### config.mk
export PLATFORM = asap7
export DESIGN_NAME = xtea_host_flat
export DESIGN_NICKNAME = d
export VERILOG_FILES = /design/src/rtl/xtea_host_if.sv /design/src/rtl/xtea_host.sv /design/src/flat_wrapper.sv
export SDC_FILE = /design/constraint.sdc
export NUM_CORES = 1
export LEC_CHECK = 0
export BUFFER_PORTS_ARGS = -buffer_cell BUFx4_ASAP7_75t_R
export CORE_MARGIN = 2.5
export CORE_UTILIZATION = 34
export CORNER = WC
export DETAILED_ROUTE_END_ITERATION = 10
export PLACE_DENSITY = 0.58
export RECOVER_POWER = 25
export SETUP_SLACK_MARGIN = 30.0
export SLEW_MARGIN = 25
export SYNTH_ARGS = -nofsm -noshare
export SYNTH_HDL_FRONTEND = slang
export SYNTH_SLANG_ARGS = --single-unit
### constraint.sdc
# times in ps, capacitances in fF
create_clock -name clk -period 970 [get_ports clk]
set_clock_uncertainty 20 [all_clocks]
set_input_delay 194 -clock clk [delete_from_list [all_inputs] [get_ports clk]]
set_output_delay 194 -clock clk [all_outputs]
set_load 1 [all_outputs]
### src/rtl/xtea_host_if.sv
// Bundle of upstream request, downstream result, engine request/response and status
// signals for the XTEA host; slave is the host side, master is the environment side.
interface xtea_host_if #(
  parameter int CNT_W = 16
);
  logic             s_valid_i;
  logic             s_ready_o;
  logic [63:0]      s_data_i;
  logic [127:0]     s_key_i;
  logic             s_decrypt_i;
  logic             m_valid_o;
  logic             m_ready_i;
  logic [63:0]      m_data_o;
  logic             m_err_o;
  logic             x_valid_o;
  logic             x_en_o;
  logic [63:0]      x_data_o;
  logic [127:0]     x_key_o;
  logic             x_decrypt_o;
  logic [63:0]      x_result_i;
  logic             x_valid_i;
  logic             x_busy_i;
  logic             busy_o;
  logic [CNT_W-1:0] done_cnt_o;

  modport slave (
    input  s_valid_i, s_data_i, s_key_i, s_decrypt_i, m_ready_i,
           x_result_i, x_valid_i, x_busy_i,
    output s_ready_o, m_valid_o, m_data_o, m_err_o, x_valid_o, x_en_o,
           x_data_o, x_key_o, x_decrypt_o, busy_o, done_cnt_o
  );

  modport master (
    output s_valid_i, s_data_i, s_key_i, s_decrypt_i, m_ready_i,
           x_result_i, x_valid_i, x_busy_i,
    input  s_ready_o, m_valid_o, m_data_o, m_err_o, x_valid_o, x_en_o,
           x_data_o, x_key_o, x_decrypt_o, busy_o, done_cnt_o
  );
endinterface

### src/rtl/xtea_host.sv
// Single-request host around an XTEA engine: latches a block, strobes the engine once,
// waits for its result with a timeout, and holds the result until the consumer takes it.
module xtea_host #(
  parameter int TIMEOUT_CYCLES = 255,
  parameter int CNT_W          = 16
) (
  input logic        clk,
  input logic        rst_ni,
  xtea_host_if.slave bus
);

  typedef enum logic [1:0] {IDLE, ISSUE, WAIT, HOLD} state_t;

  localparam logic [15:0] TMO_LOAD = 16'(TIMEOUT_CYCLES);

  state_t           state_q, state_d;
  logic             ready_c, issue_c, busy_c;
  logic             accept, result_in, timeout, handshake;

  logic [63:0]      x_data_p0;
  logic [127:0]     x_key_p0;
  logic             x_dec_p0;
  logic [15:0]      tmo_p0;

  logic [63:0]      m_data_p1;
  logic             m_err_p1;
  logic             vld_p1;
  logic [CNT_W-1:0] done_p1;

  assign accept    = ready_c && bus.s_valid_i;
  assign result_in = (state_q == WAIT) && bus.x_valid_i;
  assign timeout   = (state_q == WAIT) && !bus.x_valid_i && (tmo_p0 == 16'd0);
  assign handshake = (state_q == HOLD) && bus.m_ready_i;

  always_ff @(posedge clk or negedge rst_ni) begin
    if (!rst_ni) state_q <= IDLE;
    else         state_q <= state_d;
  end

  always_comb begin
    state_d = state_q;
    ready_c = 1'b0;
    issue_c = 1'b0;
    busy_c  = 1'b1;
    case (state_q)
      IDLE: begin
        busy_c  = 1'b0;
        ready_c = !bus.x_busy_i;
        if (ready_c && bus.s_valid_i) state_d = ISSUE;
      end
      ISSUE: begin
        issue_c = 1'b1;
        state_d = WAIT;
      end
      WAIT:    if (result_in || timeout) state_d = HOLD;
      HOLD:    if (bus.m_ready_i) state_d = IDLE;
      default: state_d = IDLE;
    endcase
  end

  // Request stage: operands and timeout counter toward the engine
  always_ff @(posedge clk or negedge rst_ni) begin
    if (!rst_ni) begin
      x_data_p0 <= '0;
      x_key_p0  <= '0;
      x_dec_p0  <= 1'b0;
      tmo_p0    <= '0;
    end else begin
      if (accept) begin
        x_data_p0 <= bus.s_data_i;
        x_key_p0  <= bus.s_key_i;
        x_dec_p0  <= bus.s_decrypt_i;
      end
      if (state_q == ISSUE)
        tmo_p0 <= TMO_LOAD;
      else if (state_q == WAIT && !bus.x_valid_i && tmo_p0 != 16'd0)
        tmo_p0 <= tmo_p0 - 16'd1;
    end
  end

  // Result stage: a real result beats a coincident timeout
  always_ff @(posedge clk or negedge rst_ni) begin
    if (!rst_ni) begin
      m_data_p1 <= '0;
      m_err_p1  <= 1'b0;
      vld_p1    <= 1'b0;
      done_p1   <= '0;
    end else begin
      if (result_in) begin
        m_data_p1 <= bus.x_result_i;
        m_err_p1  <= 1'b0;
        vld_p1    <= 1'b1;
      end else if (timeout) begin
        m_data_p1 <= '0;
        m_err_p1  <= 1'b1;
        vld_p1    <= 1'b1;
      end else if (handshake) begin
        vld_p1    <= 1'b0;
      end
      if (handshake && !m_err_p1) done_p1 <= done_p1 + 1'b1;
    end
  end

  assign bus.s_ready_o   = ready_c;
  assign bus.x_valid_o   = issue_c;
  assign bus.x_en_o      = issue_c;
  assign bus.busy_o      = busy_c;
  assign bus.x_data_o    = x_data_p0;
  assign bus.x_key_o     = x_key_p0;
  assign bus.x_decrypt_o = x_dec_p0;
  assign bus.m_valid_o   = vld_p1;
  assign bus.m_data_o    = m_data_p1;
  assign bus.m_err_o     = m_err_p1;
  assign bus.done_cnt_o  = done_p1;

endmodule

### src/flat_wrapper.sv
// flat-port wrapper written by rule: the top's interface ports become plain ports
module xtea_host_flat 
#(
  parameter int TIMEOUT_CYCLES = 255,
  parameter int CNT_W          = 16
)
  (clk, rst_ni, bus_s_valid_i, bus_s_data_i, bus_s_key_i, bus_s_decrypt_i, bus_m_ready_i, bus_x_result_i, bus_x_valid_i, bus_x_busy_i, bus_s_ready_o, bus_m_valid_o, bus_m_data_o, bus_m_err_o, bus_x_valid_o, bus_x_en_o, bus_x_data_o, bus_x_key_o, bus_x_decrypt_o, bus_busy_o, bus_done_cnt_o);
  xtea_host_if #(.CNT_W(CNT_W)) bus_i ();
  input logic clk;
  input logic rst_ni;
  input wire logic [$bits(bus_i.s_valid_i)-1:0] bus_s_valid_i;
  input wire logic [$bits(bus_i.s_data_i)-1:0] bus_s_data_i;
  input wire logic [$bits(bus_i.s_key_i)-1:0] bus_s_key_i;
  input wire logic [$bits(bus_i.s_decrypt_i)-1:0] bus_s_decrypt_i;
  input wire logic [$bits(bus_i.m_ready_i)-1:0] bus_m_ready_i;
  input wire logic [$bits(bus_i.x_result_i)-1:0] bus_x_result_i;
  input wire logic [$bits(bus_i.x_valid_i)-1:0] bus_x_valid_i;
  input wire logic [$bits(bus_i.x_busy_i)-1:0] bus_x_busy_i;
  output wire logic [$bits(bus_i.s_ready_o)-1:0] bus_s_ready_o;
  output wire logic [$bits(bus_i.m_valid_o)-1:0] bus_m_valid_o;
  output wire logic [$bits(bus_i.m_data_o)-1:0] bus_m_data_o;
  output wire logic [$bits(bus_i.m_err_o)-1:0] bus_m_err_o;
  output wire logic [$bits(bus_i.x_valid_o)-1:0] bus_x_valid_o;
  output wire logic [$bits(bus_i.x_en_o)-1:0] bus_x_en_o;
  output wire logic [$bits(bus_i.x_data_o)-1:0] bus_x_data_o;
  output wire logic [$bits(bus_i.x_key_o)-1:0] bus_x_key_o;
  output wire logic [$bits(bus_i.x_decrypt_o)-1:0] bus_x_decrypt_o;
  output wire logic [$bits(bus_i.busy_o)-1:0] bus_busy_o;
  output wire logic [$bits(bus_i.done_cnt_o)-1:0] bus_done_cnt_o;
  assign bus_i.s_valid_i = bus_s_valid_i;
  assign bus_i.s_data_i = bus_s_data_i;
  assign bus_i.s_key_i = bus_s_key_i;
  assign bus_i.s_decrypt_i = bus_s_decrypt_i;
  assign bus_i.m_ready_i = bus_m_ready_i;
  assign bus_i.x_result_i = bus_x_result_i;
  assign bus_i.x_valid_i = bus_x_valid_i;
  assign bus_i.x_busy_i = bus_x_busy_i;
  assign bus_s_ready_o = bus_i.s_ready_o;
  assign bus_m_valid_o = bus_i.m_valid_o;
  assign bus_m_data_o = bus_i.m_data_o;
  assign bus_m_err_o = bus_i.m_err_o;
  assign bus_x_valid_o = bus_i.x_valid_o;
  assign bus_x_en_o = bus_i.x_en_o;
  assign bus_x_data_o = bus_i.x_data_o;
  assign bus_x_key_o = bus_i.x_key_o;
  assign bus_x_decrypt_o = bus_i.x_decrypt_o;
  assign bus_busy_o = bus_i.busy_o;
  assign bus_done_cnt_o = bus_i.done_cnt_o;
  xtea_host #(.TIMEOUT_CYCLES(TIMEOUT_CYCLES), .CNT_W(CNT_W)) u_core (.clk(clk), .rst_ni(rst_ni), .bus(bus_i));
endmodule
==> results.toml, run 1 <==
[outcome]
outcome = "complete, but fails checks"
failed_checks = "slew limit"

[power]
power.density_nw_per_um2 = 5420
leakagePower_nw = 2540
power_mw = 1.41
peakVddDrop_v = 0.00139

[routing]
wl_m3_um = 2150
dr_wl_m4_um = 1160
vias = 13900
via_per_inst = 6.31
wirelength_um = 5810
detail_route.wl_per_cell_um = 2.63
ant_nets = 0
wirelength_m2_um = 1910
drc_errors = 0
drt_iter0_drc = 436
firstDrtPassIters = 4

[final_layout]
area.growth.synth_to_final_pct = 38.8
layout.nets = 2285
fillerInstances = 2824
multi_input_comb_area_um2 = 53.9
antenna_cells = 0
regArea_um2 = 111
drive_gt1_share_pct = 30.5

[timing]
slew_viol_final = 226
timing_worst_slew_pin_value_ps = 640
fin_tns_setup_ps = 0
rsz0062_at_grt = "no"
hold_viol = 0
fin_crit_ps = 730
fmax_mhz = 1370
maxSlewHeadroom_pct = -100
setup_violations = 0
holdWs_ps = 65.3
min_period_over_period_pct = 75.3
worst_slack_ps = 240

[global_route]
grtUsagem2_pct = 16.8
use_m3_pct = 13.0
overflow = 0
grt_pass1_vias = 12800
grt_util_m4_pct = 7.14
grt_pass1_wl_um = 8210
top_usage_layer = "M2"
grt_usage_pct = 8.22
grt_max_degree = 100

[synth]
synth_top_cell_area_share_pct = 59.2
yosysTopAreaCell = "DFFASRHQNx1"
yosysUniqueCellTypes = 25
synthesis.area_um2 = 188
syn-instance-count = 1287
synthFlopType = "DFFASRHQNx1"
ys_seq_elements = 293
synth_area_leaders = "DFFASRHQNx1 59%, AO21x1 9.3%, NOR2x1 9.3%"
yosysWarnings = 1
yosysSeqAreaShare_pct = 59.2
synthArstFlopShare_pct = 100
synth.avg_cell_area_um2 = 0.146

[floorplan]
num_rows = 86
ioPinCount = 542
dieArea_um2 = 812
die-height_um = 28.5
die_w_um = 28.5
core-area_um2 = 544
start_util_pct = 34.5

[setup_path]
arrival_ps = 858
worst_ep_required_time_ps = 1098
cp-end-kind = "asynchronous set/reset pin"
path_class = "input port to asynchronous set/reset pin"
reg2reg_depth = 6
cp_max_fo = 95
startpoint_type = "input port"

[cts]
cts_buffer_depth = 3
tritoncts = "built"
cts_resized = 0
cts_hold_repair.buffers = 0
clk_pin_slew_ps = 21
cts_root_buf = "BUFx8"
clock_sinks = 293
h-tree-depth = 1
clk_latency_ps = 127
cts_buffers = 19
post-cts-setup-buffer-count = 0

[place]
dpl_worst_slack_ps = 293
dp_hpwl_um = 4590
gp_congestion = 0.566
place.port_buffers = 541

[run]
cap_violations = 0

[hold_path]
min_path_type = "flip-flop to flip-flop"
worstHoldPathCells = 1
[cells in the mapped netlist (6+ instances only)]
library cell	count
BUFx2	133
NAND2x1	12
AND4x1	8
OAI21x1	10
OA21x2	6
DFFASRHQNx1	293
AO21x1	200
AOI21x1	6
NOR2x1	199
AO32x1	65
AND2x2	10
OR4x1	7
INVx1	288
OR3x1	12
AND3x1	11
XNOR2x2	9
[logic make-up after synthesis]
group	synth area share, %
compound gates	15.1
xor+xnor	1.05
buf+inv	12.1
flops	59.2
other cells	0.0233
simple gates	12.6
[cells in the final DEF (no fill, tap or decap)]
cell type	instances
BUFx10	3
INVx6	1
BUFx8	6
OR2x2	2
XNOR2x1	3
INVx1	288
AND4x1	7
NOR2x1	199
AO21x1	200
AOI21x1	6
XNOR2x2	9
BUFx6f	2
NAND2x1	12
AND3x1	11
AOI221x1	1
AO221x1	3
OR5x1	3
BUFx3	3
INVx5	1
AND2x2	10
BUFx5	2
INVx8	1
OR3x1	12
NOR3x1	1
AO32x1	65
INVx3	2
OA21x2	6
BUFx2	10
TIEHIx1	293
OR4x1	7
BUFx4	540
DFFASRHQNx1	293
INVx4	2
AND4x2	1
OAI21x1	10
OA211x2	1
BUFx16f	19
[path summary, 6_finish.rpt]
path | from | to | slack [ps]
max reg2reg | u_core.tmo_p0[1] | u_core.bus.m_data_o[6] | 388
min in group asynchronous | rst_ni | u_core.bus.x_key_o[14] | 209
max | rst_ni | u_core.bus.m_data_o[31] | 240
min reg2reg | u_core.bus.m_err_o | u_core.bus.m_err_o | 65
min | u_core.bus.m_err_o | u_core.bus.m_err_o | 65
max in group clk | u_core.state_q[0] | bus_x_valid_o | 259
[metal layers]
| layer | share of wire, % | vias to the layer above |
|---|---|---|
| M4 | 20 | 303 |
| M6 | 0 | 0 |
| M7 | 0 | - |
| M1 | - | 5112 |
| M5 | 10 | 4 |
| M3 | 37 | 1086 |
| M2 | 33 | 7431 |
[cell type report]
class	instances	area share, %
Multi-Input combinational cell	569	20.7
Inverter	288	4.84
Clock inverter	7	0.263
Sequential cell	293	42.6
Tap cell	172	1.93
Tie cell	293	4.92
Timing Repair Buffer	558	22.1
Clock buffer	27	2.66
[flip-flops by register name, indices dropped and copies added (netlist names)]
name and count:
u_core.bus.m_err_o 1, u_core.bus.x_decrypt_o 1, u_core.bus.m_data_o 64, u_core.tmo_p0 16
u_core.bus.done_cnt_o 16, u_core.state_q 2, u_core.bus.x_key_o 128, u_core.bus.m_valid_o 1
u_core.bus.x_data_o 64
[worst max-delay path, cell delays in order]
cell     delay (ps)
BUFx2           276
BUFx2           130
BUFx2           126
BUFx16f          82
[report_power, final]
group	leakage, nW	total, mW	switching (mW)	internal (mW)
clock network	159	0.223	0.103	0.120
registers	699	0.559	0.0867	0.472
logic	1680	0.629	0.252	0.375
[stage by stage]
step	area, um2	utilization, %	cells
after floorplan	200	-	1579
after global placement	252	46.3	2169
after detailed placement	252	46.3	2169
after CTS	260	47.7	2203
after global routing	260	47.9	2207
final	260	47.9	2207
Power figures use the tool's default switching activity.
==> run 2, diff against run 1 <==
--- a/config.mk
+++ b/config.mk
@@ -5,12 +5,13 @@
 export SDC_FILE = /design/constraint.sdc
 export NUM_CORES = 1
 export LEC_CHECK = 0
+export ABC_AREA = 1
 export BUFFER_PORTS_ARGS = -buffer_cell BUFx4_ASAP7_75t_R
 export CORE_MARGIN = 2.5
 export CORE_UTILIZATION = 34
 export CORNER = WC
 export DETAILED_ROUTE_END_ITERATION = 10
-export PLACE_DENSITY = 0.58
+export PLACE_DENSITY = 0.6
 export RECOVER_POWER = 25
 export SETUP_SLACK_MARGIN = 30.0
 export SLEW_MARGIN = 25
==> constraint.sdc (replaced) <==
# times in ps, capacitances in fF
create_clock -name clk -period 654 [get_ports clk]
set_clock_uncertainty 20 [all_clocks]
set_input_delay 130.8 -clock clk [delete_from_list [all_inputs] [get_ports clk]]
set_output_delay 130.8 -clock clk [all_outputs]
set_load 1 [all_outputs]
==> results.toml, run 2 <==
[synth]
synthesis.area_um2 = 196
synthArstFlopShare_pct = 100
yosysMostFrequentCell = "INVx1"
ys_seq_elements = 293
synth_area_leaders = "DFFASRHQNx1 57%, NOR2x1 10%, AO21x1 8.7%"
yosysSeqAreaShare_pct = 56.7
synth_commonest_cells = "299 x INVx1, 293 x DFFASRHQNx1, 224 x NOR2x1"
synthFlopType = "DFFASRHQNx1"
yosysUniqueCellTypes = 27
yosysTopAreaCell = "DFFASRHQNx1"
synth-xor-area-share_pct = 1.55
syn-instance-count = 1331
synth_comb_area_leader = "simple AND/OR/NAND/NOR gates"
yosysWarnings = 1
synth_top_cell_area_share_pct = 56.7
synth.avg_cell_area_um2 = 0.147
synth_fa_ha_area_share_pct = 0
synth-compound-area-share_pct = 14.4
synth-simple-area-share_pct = 17.0

[power]
leakagePower_nw = 2710
power.density_nw_per_um2 = 7760
peakVddDrop_v = 0.00207
power_mw = 2.11

[cts]
tritoncts = "built"
post-cts-setup-buffer-count = 0
clk_pin_slew_ps = 27
cts_buffer_depth = 3
clock_sinks = 293
cts_buffers = 19
cts_root_buf = "BUFx8"
cts_resized = 0
clk_latency_ps = 126
h-tree-depth = 1

[floorplan]
dieArea_um2 = 842
num_rows = 88
die_w_um = 29.0
start_util_pct = 34.5
core-area_um2 = 568
die-height_um = 29.0
ioPinCount = 542

[place]
gp_congestion = 0.558
dp_hpwl_um = 4790
place.port_buffers = 541
dpl_worst_slack_ps = 91.1
placed_area_um2 = 265

[hold_path]
min_path_type = "input port to flip-flop"

[setup_path]
path_buf_inv = 0
critPathMaxStageDelay_ps = 129
startpoint_type = "flip-flop"
slowest_stage = "DFFASRHQNx1"
path_class = "flip-flop to flip-flop"
cp_max_fo = 12
path_cells = "NAND2x2, NOR2x2, NAND2x1, NOR2x1, AOI21x1, NOR2x1, AOI21x1"
cp-end-kind = "flip-flop"
arrival_ps = 637
cp_top_family = "simple AND/OR/NAND/NOR gates"
worst_ep_required_time_ps = 722

[timing]
hold_viol = 0
setup_violations = 0
fin_crit_ps = 569
slew_viol_final = 176
min_period_over_period_pct = 87.0
maxSlewHeadroom_pct = -59.2
timing_worst_slew_pin_value_ps = 510
rsz0062_at_grt = "no"
fmax_mhz = 1760
worst_slack_ps = 85.3
fin_tns_setup_ps = 0

[final_layout]
layout.nets = 2415
largest_register_ffs = 128
fin_area_um2 = 272
antenna_cells = 0
area.growth.synth_to_final_pct = 38.8
regArea_um2 = 111
final_cell_mix = "540 x BUFx4, 299 x INVx1, 293 x DFFASRHQNx1, 293 x TIEHIx1, 224 x NOR2x1"
multi_input_comb_area_um2 = 64.7
fillerInstances = 2935
final_common_cell = "BUFx4"
drive_gt1_share_pct = 29.6

[routing]
wirelength_m2_um = 1970
dr_wl_m4_um = 997
detail_route.wl_per_cell_um = 2.51
drt_iter0_drc = 306
drc_errors = 0
wl_m3_um = 2270
ant_nets = 0
vias = 14200
via_per_inst = 6.07
firstDrtPassIters = 4
wirelength_um = 5880

[outcome]
failed_checks = "slew limit"
outcome = "complete, but fails checks"

[global_route]
grt_pass1_wl_um = 8420
grt_usage_pct = 8.12
overflow = 0
grt_max_degree = 76
grt_pass1_vias = 13300

[run]
cap_violations = 0
## run 2: cell types whose count changed after synthesis, sizes merged, moves of 16 or more
cell,delta
AO32,-65
AOI21,+16
BUF,-75
NAND2,+89
NOR2,+26
OAI21,+63
## run 2: metal layers
metal  track usage [%]  share of wire, %
M7                   0                 0
M6                   0                 0
M5                4.72                11
M4                6.40                17
M3                13.6                39
M2                16.0                33
## run 2: through the flow
step / hold slack [ps] / std cells / util, %
finish: 21.7 / 2339 / 47.9
global route: 15.6 / 2339 / 47.9
CTS: 9.88 / 2339 / 47.9
detailed placement: 62.0 / 2306 / 46.6
global placement: 61.2 / 2306 / 46.6
floorplan: 59.4 / 1623 / -
## run 2: path summary, 6_finish.rpt
path / cells after the start / slack [ps] / start / endpoint
worst min-delay path: 2 / 22 / bus_s_key_i[42] / u_core.bus.x_key_o[42]
worst max-delay path: 7 / 85 / u_core.tmo_p0[0] / u_core.tmo_p0[3]
min in group asynchronous: 2 / 122 / rst_ni / u_core.bus.x_key_o[81]
worst max register to register: 7 / 85 / u_core.tmo_p0[0] / u_core.tmo_p0[3]
worst min register to register: 1 / 61 / u_core.bus.m_data_o[49] / u_core.bus.m_data_o[49]
max in group asynchronous: 3 / 108 / rst_ni / u_core.bus.m_data_o[54]
## run 2: cell type report
cell class	count	share of cell area (%)
tie cells	293	4.71
clock buffers	30	2.65
flip-flops and latches	293	40.8
repair buffers	569	21.2
clock inverters	2	0.0536
multi-input cells	675	23.8
well taps	176	1.89
inverters	301	4.85
## run 2: power by group
group	internal (mW)	switching [mW]	total (mW)
Clock	0.178	0.143	0.321
Combinational	0.553	0.389	0.944
Sequential	0.696	0.149	0.846
Total	1.43	0.682	2.11
## run 2: kinds of logic after synthesis
group,after synthesis
compound gates,291
xor+xnor,19
buf+inv,362
other cells,1
simple gates,365
flops,293
## run 2: repair_timing
action | CTS | global route
hold buffers | 1 | 0
endpoints found under the setup margin | 0 | 0
endpoints found under the hold margin | 64 | 0
